File: src/rtl/axi_lite_write_slave.sv
// AXI4-Lite write slave: collects AW and W in either order, issues one backend write pulse,
// then holds the B response until the master accepts it. One write outstanding at a time.
module axi_lite_write_slave #(
    parameter int unsigned ADDR_WIDTH = 32,
    parameter int unsigned DATA_WIDTH = 32
) (
    input  logic                    clock,
    input  logic                    resetn,
    input  logic                    awvalid,
    output logic                    awready,
    input  logic [ADDR_WIDTH-1:0]   awaddr,
    input  logic                    wvalid,
    output logic                    wready,
    input  logic [DATA_WIDTH-1:0]   wdata,
    input  logic [DATA_WIDTH/8-1:0] wstrb,
    output logic                    bvalid,
    input  logic                    bready,
    output logic [1:0]              bresp,
    output logic                    wr_en,
    output logic [ADDR_WIDTH-1:0]   wr_addr,
    output logic [DATA_WIDTH-1:0]   wr_data,
    output logic [DATA_WIDTH/8-1:0] wr_strb,
    input  logic                    wr_err
);

    localparam int unsigned STRB_WIDTH = DATA_WIDTH / 8;
    localparam int unsigned ADDR_LSB   = $clog2(STRB_WIDTH);
    localparam logic [ADDR_WIDTH-1:0] ADDR_MASK = {ADDR_WIDTH{1'b1}} << ADDR_LSB;

    typedef enum logic [1:0] {IDLE, WRITE, RESP} state_e;

    state_e                  state_q, state_d;
    logic                    aw_cap_q, aw_cap_d;
    logic                    w_cap_q, w_cap_d;
    logic [1:0]              bresp_q, bresp_d;
    logic [ADDR_WIDTH-1:0]   addr_q, addr_d;
    logic [DATA_WIDTH-1:0]   data_q, data_d;
    logic [STRB_WIDTH-1:0]   strb_q, strb_d;
    logic                    live_q;
    logic                    aw_hs, w_hs;

    // live_q keeps the readys low while reset is held and for the release cycle itself
    assign awready = (state_q == IDLE) && live_q && !aw_cap_q;
    assign wready  = (state_q == IDLE) && live_q && !w_cap_q;
    assign aw_hs   = awvalid && awready;
    assign w_hs    = wvalid && wready;

    assign wr_en   = (state_q == WRITE);
    assign bvalid  = (state_q == RESP);
    assign bresp   = bresp_q;
    assign wr_addr = addr_q;
    assign wr_data = data_q;
    assign wr_strb = strb_q;

    always_comb begin
        state_d  = state_q;
        aw_cap_d = aw_cap_q;
        w_cap_d  = w_cap_q;
        bresp_d  = bresp_q;
        addr_d   = addr_q;
        data_d   = data_q;
        strb_d   = strb_q;
        unique case (state_q)
            IDLE: begin
                if (aw_hs) begin
                    aw_cap_d = 1'b1;
                    addr_d   = awaddr & ADDR_MASK;
                end
                if (w_hs) begin
                    w_cap_d = 1'b1;
                    data_d  = wdata;
                    strb_d  = wstrb;
                end
                if (aw_cap_d && w_cap_d) begin
                    state_d = WRITE;
                end
            end
            WRITE: begin
                bresp_d  = wr_err ? 2'b10 : 2'b00;
                aw_cap_d = 1'b0;
                w_cap_d  = 1'b0;
                state_d  = RESP;
            end
            RESP: begin
                if (bready) begin
                    bresp_d = 2'b00;
                    state_d = IDLE;
                end
            end
            default: state_d = IDLE;
        endcase
    end

    always_ff @(posedge clock or negedge resetn) begin
        if (!resetn) begin
            state_q  <= IDLE;
            aw_cap_q <= 1'b0;
            w_cap_q  <= 1'b0;
            bresp_q  <= 2'b00;
            addr_q   <= '0;
            data_q   <= '0;
            strb_q   <= '0;
            live_q   <= 1'b0;
        end else begin
            state_q  <= state_d;
            aw_cap_q <= aw_cap_d;
            w_cap_q  <= w_cap_d;
            bresp_q  <= bresp_d;
            addr_q   <= addr_d;
            data_q   <= data_d;
            strb_q   <= strb_d;
            live_q   <= 1'b1;
        end
    end

endmodule
File: config.mk
export PLATFORM = asap7
export DESIGN_NAME = axi_lite_write_slave
export DESIGN_NICKNAME = d
export VERILOG_FILES = /design/src/rtl/axi_lite_write_slave.sv
export SDC_FILE = /design/constraint.sdc
export NUM_CORES = 1
export LEC_CHECK = 0
export ABC_AREA = 0
export BUFFER_PORTS_ARGS = -buffer_cell BUFx2_ASAP7_75t_R
export CORE_MARGIN = 1
export CORE_UTILIZATION = 45
export CORNER = TC
export DETAILED_ROUTE_END_ITERATION = 12
export PLACE_DENSITY = 0.74
export SYNTH_ARGS = -nofsm -noshare
export SYNTH_HDL_FRONTEND = slang
export SYNTH_SLANG_ARGS = --single-unit
File: constraint.sdc
# times in ps, capacitances in fF
create_clock -name clock -period 270 [get_ports clock]
set_input_delay 54 -clock clock [delete_from_list [all_inputs] [get_ports clock]]
set_output_delay 54 -clock clock [all_outputs]
set_load 5 [all_outputs]
==> impl_metrics.env, run 1 <==
export IMPL_setup_viol=39
export IMPL_whs_ps=1.15
export IMPL_synth_distinct_cells=25
export IMPL_max_cap_viol_count=0
export IMPL_max_clock_freq_ghz=3.60
export IMPL_ff_latch_area_um2=27.3
export IMPL_power_density_mw_per_mm2=25100
export IMPL_yosysWarnings=1
export IMPL_grt_usage_pct=8.91
export IMPL_synth_seq_area_share_pct=53.8
export IMPL_clock_skew_ps=6.63
export IMPL_ctsHtreeMaxLevel=3
export IMPL_slowest_delay_ps=72
export IMPL_fillerInstances=597
export IMPL_final_antenna_net_count=0
export IMPL_ios=148
export IMPL_fin_crit_ps=278
export IMPL_syn_to_final_growth_pct=35.0
export IMPL_fp_dieArea_um2=159
export IMPL_hp_class="in2async"
export IMPL_cts_tree="built"
export IMPL_layout_commonest_cell="BUFx2"
export IMPL_path_cells="BUFx3 -> BUFx6f -> BUFx3 -> NAND2x2 -> OR4x2 -> BUFx6f -> AOI211x1"
export IMPL_cp_max_fo=6
export IMPL_grt_pass1_vias=3949
export IMPL_core_area_um2=111
export IMPL_cts_root_buf="BUFx2"
export IMPL_crit_path_end_kind="flip-flop"
export IMPL_status="finished with violations"
export IMPL_syn_area_per_cell_um2=0.150
export IMPL_setup_ws_ps=-7.51
export IMPL_vias=4320
export IMPL_violations="setup timing"
export IMPL_drt_total_wl_um=1260
export IMPL_layout_common_cells="BUFx2 (148), TIEHIx1 (73), INVx1 (72), DFFASRHQNx1 (72), AND5x1 (66)"
export IMPL_die_w_um=12.6
export IMPL_clk_path_buf_depth=2
export IMPL_leakage_uw=0.0471
export IMPL_diodes=0
export IMPL_cp_data_arrival_time_ps=321
export IMPL_grt_pass1_wl_um=1860
export IMPL_cts_inserted_buffers=9
export IMPL_dp_hpwl_um=835
export IMPL_clock_latency_ps=63
export IMPL_tns_ps=-84.5
export IMPL_worst_slew_pin_slew_ps=160
export IMPL_via_per_inst=6.71
export IMPL_rsz0062_at_grt="true"
export IMPL_start_util_pct=45.5
export IMPL_grt_max_degree=73
export IMPL_path_clk_slew_ps=32
export IMPL_syn_inst=337
export IMPL_drc=0
export IMPL_first_iter_violations=74
export IMPL_required_ps=314
export IMPL_crit_path_start_kind="flip-flop"
export IMPL_port_buffers=142
export IMPL_slew_headroom_pct=50.0
export IMPL_routabilityCongestion=0.553
export IMPL_fin_crit_sh_pct=103
export IMPL_r2r_cells=7
export IMPL_firstDrtPassIters=3
export IMPL_multi_input_area_um2=16.3
export IMPL_ys_ff_latch=72
export IMPL_drv_slew=0
export IMPL_layout_drive_gt1_share_pct=44.3
export IMPL_fin_nets=638
export IMPL_wire_per_inst_um=1.96
export IMPL_ir_drop_mv=10.2
export IMPL_slowest_stage="DFFASRHQNx1"
export IMPL_cts_sinks=72
export IMPL_overflow=0
export IMPL_die_y_um=12.6
export IMPL_num_rows=39
export IMPL_hold_viol_final=0
export IMPL_synth_area_um2=50.7
export IMPL_path_class="reg2reg"
metrics by stage:
step	total power [uW]	area [um2]	worst slack (ps)	util, %	instances
after global routing	1780	68.5	-17.1	61.4	644
after detailed placement	1490	64.4	21.0	57.8	610
final	1720	68.5	-7.51	61.4	644
after floorplan	1270	53.9	34.8	-	411
after global placement	1480	64.4	24.6	57.8	610
after CTS	1690	66.9	-13.5	60.1	632
layer usage:
metal / global-route usage [%] / wire (um) / up-vias
M1: - / - / 1555
M4: 3.11 / 148 / 99
M2: 19.6 / 431 / 2284
M6: 0 / 0 / 0
M3: 16.7 / 595 / 382
M7: 0 / 0 / -
M5: 4.87 / 85 / 0
power breakdown:
part	internal (uW)	switching [uW]	leakage, uW
Combinational	398	591	0.0335
Clock	77.1	96.8	0.00147
Sequential	507	50.3	0.0121
Total	983	738	0.0471
worst max-delay path, delay by kind of cell (launching register included):
kind                   cells  cell delay, ps
AO/OA/AOI/OAI              1              16
buffers and inverters      4              93
flip-flops                 1              72
AND/OR/NAND/NOR            2              77
registers in the layout, summed over array words and instances, names as in the netlist:
name      count
live_q        1
state_q       2
wr_data      32
bresp         1
wr_strb       4
w_cap_q       1
wr_addr      30
aw_cap_q      1
synthesized netlist by cell type:
master	count	share of area, %
AND2x2	2	0.35
INVx2	2	0.23
BUFx6f	8	2.3
NAND2x1	1	0.17
AND2x4	1	0.29
TIEHIx1	1	0.086
TIELOx1	1	0.086
INVx1	74	6.4
OR4x1	1	0.20
AOI21x1	1	0.23
BUFx2	27	3.9
AND5x1	66	15
AO21x1	20	3.5
AND3x1	2	0.35
OA21x2	1	0.20
AOI211x1	1	0.35
NAND2x2	1	0.29
OAI21x1	1	0.23
BUFx12f	3	1.6
OR3x1	1	0.17
OAI22x1	1	0.29
OR4x2	1	0.23
DFFASRHQNx1	72	54
OA211x2	1	0.23
AO21x2	47	9.5
logic make-up (layout without fill, tap and decap cells):
family	count (synthesis)	after routing	share of synthesized area, %
buffers and inverters	114	268	14.3
and+or+nand+nor	76	77	17.2
AOI/OAI and AO/OA	73	73	14.4
DFF	72	72	53.8
other	2	76	0.173
repair_timing:
action,CTS,global route
endpoints found under the hold margin,0,0
setup buffers,8,5
setup endpoints to repair,4,62
hold buffers,0,0
pin swaps,2,8
resized for setup,16,19
cloned,1,7
layout make-up:
class	count	share of cell area (%)
tie cells	76	4.86
multi-input cells	150	23.8
clock buffers	13	1.87
well taps	78	3.32
flip-flops and latches	72	39.9
repair buffers	179	21.3
inverters	76	4.96
path summary, 6_finish.rpt:
path	startpoint	to	slack, ps
worst max-delay path	state_q[1]	state_q[0]	-8
min in group clock	bready	state_q[1]	16
worst max register to register	state_q[1]	state_q[0]	-8
worst min register to register	wr_data[6]	wr_data[6]	59
worst min-delay path	resetn	wr_addr[11]	1
max in group asynchronous	resetn	wr_addr[24]	208
No activity file was read; power rests on OpenSTA's default activity.
==> run 2: changes to the inputs <==
--- a/config.mk
+++ b/config.mk
@@ -5,13 +5,13 @@
 export SDC_FILE = /design/constraint.sdc
 export NUM_CORES = 1
 export LEC_CHECK = 0
-export ABC_AREA = 0
+export ABC_AREA = 1
 export BUFFER_PORTS_ARGS = -buffer_cell BUFx2_ASAP7_75t_R
 export CORE_MARGIN = 1
 export CORE_UTILIZATION = 45
 export CORNER = TC
 export DETAILED_ROUTE_END_ITERATION = 12
-export PLACE_DENSITY = 0.74
+export PLACE_DENSITY = 0.72
 export SYNTH_ARGS = -nofsm -noshare
 export SYNTH_HDL_FRONTEND = slang
 export SYNTH_SLANG_ARGS = --single-unit
==> run 2 against run 1 <==
Net effect: the run still ends with setup timing unresolved; clock skew fell by 3.0 ps; count of clock-buffer cells in the layout up 3; critical endpoint is now awready; non-clock buffer count decreased by 14; hold slack gained 0.34 ps; critical path depth is 4 lower; power increased by 9.9%; first-iteration DRC count rose by 78%; flip-flop and latch count is the same; via count fell by 1.2%; largest power group unchanged; critical path type is now reg2out; die area up 17%; clock power grew 46%; maximum frequency shrank 1.8%.
==> impl_metrics.env, run 2 <==
export IMPL_firstDrtPassIters=4
export IMPL_max_clock_freq_ghz=3.54
export IMPL_slowest_stage="DFFASRHQNx1"
export IMPL_syn_inst=399
export IMPL_clock_latency_ps=62
export IMPL_via_per_inst=6.04
export IMPL_hp_class="in2async"
export IMPL_status="finished with violations"
export IMPL_crit_path_end_kind="output pin"
export IMPL_violations="setup timing"
export IMPL_layout_commonest_cell="BUFx2"
export IMPL_fin_crit_sh_pct=105
export IMPL_clk_path_buf_depth=2
export IMPL_setup_viol=10
export IMPL_start_util_pct=46.4
export IMPL_path_clk_slew_ps=23
export IMPL_synth_seq_area_share_pct=44.7
export IMPL_layout_drive_gt1_share_pct=32.3
export IMPL_fin_crit_ps=283
export IMPL_vias=4269
export IMPL_ys_ff_latch=72
export IMPL_cts_hold_fix_buffers=0
export IMPL_overflow=0
export IMPL_hold_viol_final=0
export IMPL_path_class="reg2out"
export IMPL_power_total_uw=1890
export IMPL_cts_root_buf="BUFx4"
export IMPL_setup_ws_ps=-12.7
export IMPL_drv_slew=0
export IMPL_path_buf_inv=1
export IMPL_wire_per_inst_um=1.72
export IMPL_slowest_delay_ps=78
export IMPL_port_buffers=142
export IMPL_first_iter_violations=132
export IMPL_core_area_um2=132
export IMPL_final_antenna_net_count=0
export IMPL_dp_hpwl_um=899
export IMPL_yosysWarnings=1
export IMPL_grt_max_degree=73
export IMPL_crit_path_start_kind="flip-flop"
export IMPL_cts_sinks=72
export IMPL_synth_distinct_cells=21
export IMPL_layout_common_cells="BUFx2 (139), TIEHIx1 (73), INVx1 (72), DFFASRHQNx1 (72), OAI21x1 (68)"
export IMPL_grt_pass1_vias=4231
export IMPL_cp_data_arrival_time_ps=229
export IMPL_ys_flop_type="DFFASRHQNx1"
export IMPL_syn_to_final_growth_pct=29.2
export IMPL_path_delay_family="flip-flops"
export IMPL_yosysMostFrequentCell="INVx1"
export IMPL_max_cap_viol_count=0
export IMPL_cts_tree="built"
export IMPL_synthArstFlopShare_pct=100
export IMPL_die_w_um=13.7
export IMPL_cp_max_fo=4
export IMPL_num_rows=42
export IMPL_routabilityCongestion=0.545
export IMPL_whs_ps=1.49
export IMPL_clock_skew_ps=3.66
export IMPL_syn_area_per_cell_um2=0.153
export IMPL_drc=0
export IMPL_path_cells="NAND2x2 -> NOR3x1 -> BUFx3"
export IMPL_required_ps=216
export IMPL_ys_top_cells_by_area="DFFASRHQNx1 (45%), NAND3x1 (18%), OAI21x1 (13%)"
export IMPL_cts_inserted_buffers=9
export IMPL_largest_reg_flops=32
export IMPL_rsz0062_at_grt="true"
export IMPL_die_y_um=13.7
export IMPL_slew_headroom_pct=40.1
export IMPL_fin_nets=692
export IMPL_yosysTopAreaCell="DFFASRHQNx1"
export IMPL_diodes=0
export IMPL_synthTopCellsByCount="INVx1 (74), DFFASRHQNx1 (72), OAI21x1 (68), NAND3x1 (67), NAND2x1 (62)"
export IMPL_drt_total_wl_um=1220
export IMPL_synth_area_um2=61.1
export IMPL_fp_dieArea_um2=186
export IMPL_ios=148
export IMPL_worst_slew_pin_slew_ps=192
export IMPL_ir_drop_mv=7.57
export IMPL_ctsHtreeMaxLevel=3
export IMPL_leakage_uw=0.0495
export IMPL_power_density_mw_per_mm2=24000
export IMPL_synth_top_area_share_pct=44.7
export IMPL_grt_pass1_wl_um=1920
export IMPL_grt_usage_pct=8.19
==> run 2: cell types whose count changed after synthesis, moves of 4 or more <==
| cell | before | now |
|---|---|---|
| NAND3x1 | 0 | 67 |
| OAI21x1 | 1 | 68 |
| AND5x1 | 66 | 0 |
| NAND2x1 | 1 | 62 |
| AO21x2 | 47 | 0 |
| AO21x1 | 20 | 2 |
| BUFx2 | 27 | 17 |
| NAND2x2 | 1 | 10 |
| BUFx3 | 0 | 4 |
==> run 2: path summary, 6_finish.rpt <==
path | startpoint | end | slack [ps] | depth (start not counted)
worst max-delay path | state_q[1] | awready | -13 | 3
worst min register to register | wr_data[26] | wr_data[26] | 66 | 3
min in group clock | awaddr[6] | wr_addr[6] | 15 | 3
max in group asynchronous | resetn | wr_data[19] | 199 | 2
worst max register to register | state_q[1] | wr_data[6] | -2 | 7
worst min-delay path | resetn | wr_data[24] | 1 | 2
==> run 2: per-stage QoR <==
stage	setup slack, ps	util [%]	instance area (um2)	setup TNS, ps	std cells
global route	-21.6	59.9	78.9	-99.8	707
CTS	-16.8	59.5	78.3	-28.6	703
finish	-12.7	59.9	78.9	-29.5	707
global placement	16.7	57.3	75.5	0	683
floorplan	28.4	-	64.3	0	473
detailed placement	13.5	57.3	75.5	0	683
==> run 2: kinds of logic after synthesis <==
family / share of synthesized area (%)
compound gates: 13.8
simple gates: 30.4
buf+inv: 11.0
other cells: 0.143
flops: 44.7
==> run 2: layout make-up <==
cell class	count	area [um2]
tie	76	3.32
fill	685	52.8
timing repair buffer	165	13.3
sequential	72	27.3
clock buffer	16	2.13
multi-input combinational	219	27.1
inverter	75	3.32
tap	84	2.45
==> run 2: power breakdown <==
part	internal [uW]	switching [uW]	leakage (uW)
combinational	359	720	0.0346
clock	146	107	0.00278
sequential	507	50.8	0.0121
==> run 2: repair_timing <==
action | 4_1_cts | 5_1_grt
setup buffers | 4 | 4
pin swaps | 3 | 4
gates resized for setup | 12 | 8
setup endpoints to repair | 4 | 45
hold endpoints to repair | 0 | 0
==> run 2: worst register-to-register path: stages (launching register included) <==
cell and delay [ps]:
DFFASRHQNx1 78, NAND2x2 34, BUFx3 27, NOR2x2 13, NAND2x2 18, BUFx16f 28, OAI21x1 39, NAND2x1 16
==> run 2: metal layers <==
| layer | track usage (%) | vias up | wire (um) |
|---|---|---|---|
| M1 | - | 1595 | - |
| M2 | 16.9 | 2300 | 410 |
| M3 | 16.0 | 275 | 582 |
| M4 | 3.15 | 99 | 128 |
| M5 | 4.34 | 0 | 95 |
| M6 | 0 | 0 | 0 |
| M7 | 0 | - | 0 |
==> run 3: changes to the inputs <==
--- a/config.mk
+++ b/config.mk
@@ -8,10 +8,11 @@
 export ABC_AREA = 1
 export BUFFER_PORTS_ARGS = -buffer_cell BUFx2_ASAP7_75t_R
 export CORE_MARGIN = 1
-export CORE_UTILIZATION = 45
+export CORE_UTILIZATION = 41
 export CORNER = TC
 export DETAILED_ROUTE_END_ITERATION = 12
-export PLACE_DENSITY = 0.72
+export PLACE_DENSITY = 0.67
 export SYNTH_ARGS = -nofsm -noshare
 export SYNTH_HDL_FRONTEND = slang
 export SYNTH_SLANG_ARGS = --single-unit
+export TNS_END_PERCENT = 100
==> run 3 against run 2 <==
Net effect: the flow still finishes with violations (setup timing); count of clock-buffer cells in the layout down 3; critical path depth unchanged; non-clock buffer count rose by 15; final cell count is 2.4% higher; via count down 0.23%; critical path type unchanged; sequential power barely moved; flip-flop and latch count stayed put; largest power group unchanged; clock skew up 0.54 ps; power fell by 1.9%; maximum frequency increased by 0.93%.
==> impl_metrics.env, run 3 (synthesized netlist as in run 2, its figures left out) <==
export IMPL_clock_skew_ps=4.20
export IMPL_rsz0062_at_grt="true"
export IMPL_drt_m2_wl_um=433
export IMPL_syn_to_final_growth_pct=30.9
export IMPL_crit_path_start_kind="flip-flop"
export IMPL_leakage_uw=0.0513
export IMPL_max_clock_freq_ghz=3.57
export IMPL_layout_commonest_cell="BUFx2"
export IMPL_grt_pass1_vias=4288
export IMPL_post_route_util_pct=55.4
export IMPL_fin_crit_ps=280
export IMPL_p_switching_uw=886
export IMPL_max_cap_viol_count=0
export IMPL_cts_tree="built"
export IMPL_cts_sinks=72
export IMPL_fillerInstances=769
export IMPL_p_seq_share_pct=30.1
export IMPL_clk_path_buf_depth=2
export IMPL_setup_viol=4
export IMPL_path_buf_inv=1
export IMPL_die_w_um=14.2
export IMPL_cts_hold_fix_buffers=0
export IMPL_hold_viol_final=0
export IMPL_wl_m3_um=593
export IMPL_cts_inserted_buffers=9
export IMPL_p_int_uw=970
export IMPL_clockPowerShare_pct=9.5
export IMPL_crit_path_end_kind="output pin"
export IMPL_layout_drive_gt1_share_pct=33.8
export IMPL_final_cells=724
export IMPL_die_y_um=14.2
export IMPL_layout_common_cells="BUFx2 (142), TIEHIx1 (73), INVx1 (72), DFFASRHQNx1 (72), OAI21x1 (68)"
export IMPL_combPwrFrac_pct=60.4
export IMPL_r2r_cells=8
export IMPL_reg2reg_slack_ps=4
export IMPL_via_per_inst=5.88
export IMPL_fin_nets=707
export IMPL_slowest_stage="DFFASRHQNx1"
export IMPL_fin_crit_sh_pct=104
export IMPL_overflow=0
export IMPL_largest_reg_flops=32
export IMPL_start_util_pct=42.3
export IMPL_worst_slew_pin_slew_ps=144
export IMPL_ir_drop_mv=5.40
export IMPL_ctsHtreeMaxLevel=3
export IMPL_swShare_pct=47.7
export IMPL_num_rows=44
export IMPL_wire_per_inst_um=1.74
export IMPL_status="finished with violations"
export IMPL_firstDrtPassIters=4
export IMPL_path_cells="NAND2x2 -> NOR3x2 -> BUFx6f"
export IMPL_vias=4259
export IMPL_dp_cells=692
export IMPL_grt_pass1_wl_um=1990
export IMPL_r2r_start="state_q[1]"
export IMPL_port_buffers=142
export IMPL_ios=148
export IMPL_cp_data_arrival_time_ps=226
export IMPL_diodes=0
export IMPL_clock_latency_ps=62
export IMPL_path_delay_family="flip-flops"
export IMPL_pre_cts_ws_ps=14.3
export IMPL_required_ps=216
export IMPL_final_antenna_net_count=0
export IMPL_routabilityCongestion=0.554
export IMPL_hp_class="in2async"
export IMPL_path_class="reg2out"
export IMPL_critPathLaunch="state_q[1]"
export IMPL_drv_slew=0
export IMPL_cts_root_buf="BUFx4"
export IMPL_dp_hpwl_um=933
export IMPL_power_density_mw_per_mm2=23200
export IMPL_slowest_delay_ps=76
export IMPL_setup_ws_ps=-10.1
export IMPL_wl_m4_um=133
export IMPL_fp_dieArea_um2=202
export IMPL_violations="setup timing"
export IMPL_core_area_um2=144
export IMPL_drc=0
export IMPL_grt_usage_pct=7.80
export IMPL_cp_max_fo=4
export IMPL_slew_headroom_pct=55.0
export IMPL_power_total_uw=1860
export IMPL_drt_total_wl_um=1260
export IMPL_path_clk_slew_ps=22
export IMPL_first_iter_violations=142
export IMPL_r2r_end="wr_data[29]"
export IMPL_grt_max_degree=73
==> run 3: metal layers <==
metal	GRT usage, %	part of all wire (%)	up-vias
M1	-	-	1623
M2	16.2	34	2269
M3	14.9	47	268
M4	3.15	11	99
M5	4.29	7.9	0
M6	0	0	0
M7	0	0	-
==> run 3: through the flow <==
| stage | setup TNS [ps] | hold WS [ps] | area (um2) |
|---|---|---|---|
| 6_report | -24.7 | 13.2 | 79.9 |
| 5_1_grt | -143 | 9.40 | 79.9 |
| 4_1_cts | -97.1 | 11.9 | 78.2 |
| 3_5_place_dp | 0 | 66.2 | 75.9 |
| 3_3_place_gp | 0 | 66.3 | 75.9 |
| 2_1_floorplan | 0 | 32.8 | 64.3 |
==> run 3: area by class of cell <==
type / instances / area, um2 / share of cell area (%)
inverters: 75 / 3.35 / 4.19
well taps: 88 / 2.57 / 3.21
clock inverters: 1 / 0.0729 / 0.0912
repair buffers: 180 / 14.9 / 18.6
flip-flops and latches: 72 / 27.3 / 34.1
multi-input cells: 219 / 27.3 / 34.1
tie cells: 76 / 3.32 / 4.16
clock buffers: 13 / 1.21 / 1.51
==> run 3: worst max path at each step <==
| stage | end | slack (ps) | cells after the start |
|---|---|---|---|
| 4_1_cts | wready | -18 | 3 |
| 6_report | wready | -10 | 3 |
| 5_1_grt | wready | -22 | 3 |
| 3_5_place_dp | wr_data[29] | 14 | 6 |
| 2_1_floorplan | wready | 28 | 3 |
| 3_3_place_gp | wr_data[29] | 17 | 6 |
==> run 3: worst register-to-register path: cells and delay by family, from the launching register on <==
kind / cells / stage delay, ps
AOI/OAI and AO/OA: 1 / 14
buffers and inverters: 3 / 73
DFF: 1 / 76
and+or+nand+nor: 4 / 85
==> run 3: power by group through the flow <==
stage / Clock, uW / Sequential (uW) / Combinational [uW]
3_3_place_gp: 0 / 566 / 1040
2_1_floorplan: 0 / 560 / 837
4_1_cts: 181 / 559 / 1090
3_5_place_dp: 0 / 568 / 1050
5_1_grt: 193 / 564 / 1170
6_report: 177 / 558 / 1120
==> run 3: what timing repair did <==
| item | 4_1_cts | 5_1_grt |
|---|---|---|
| gates resized for setup | 14 | 12 |
| endpoints found under the setup margin | 4 | 55 |
| setup buffers | 5 | 11 |
| gates cloned | 0 | 2 |
| pin swaps | 3 | 20 |
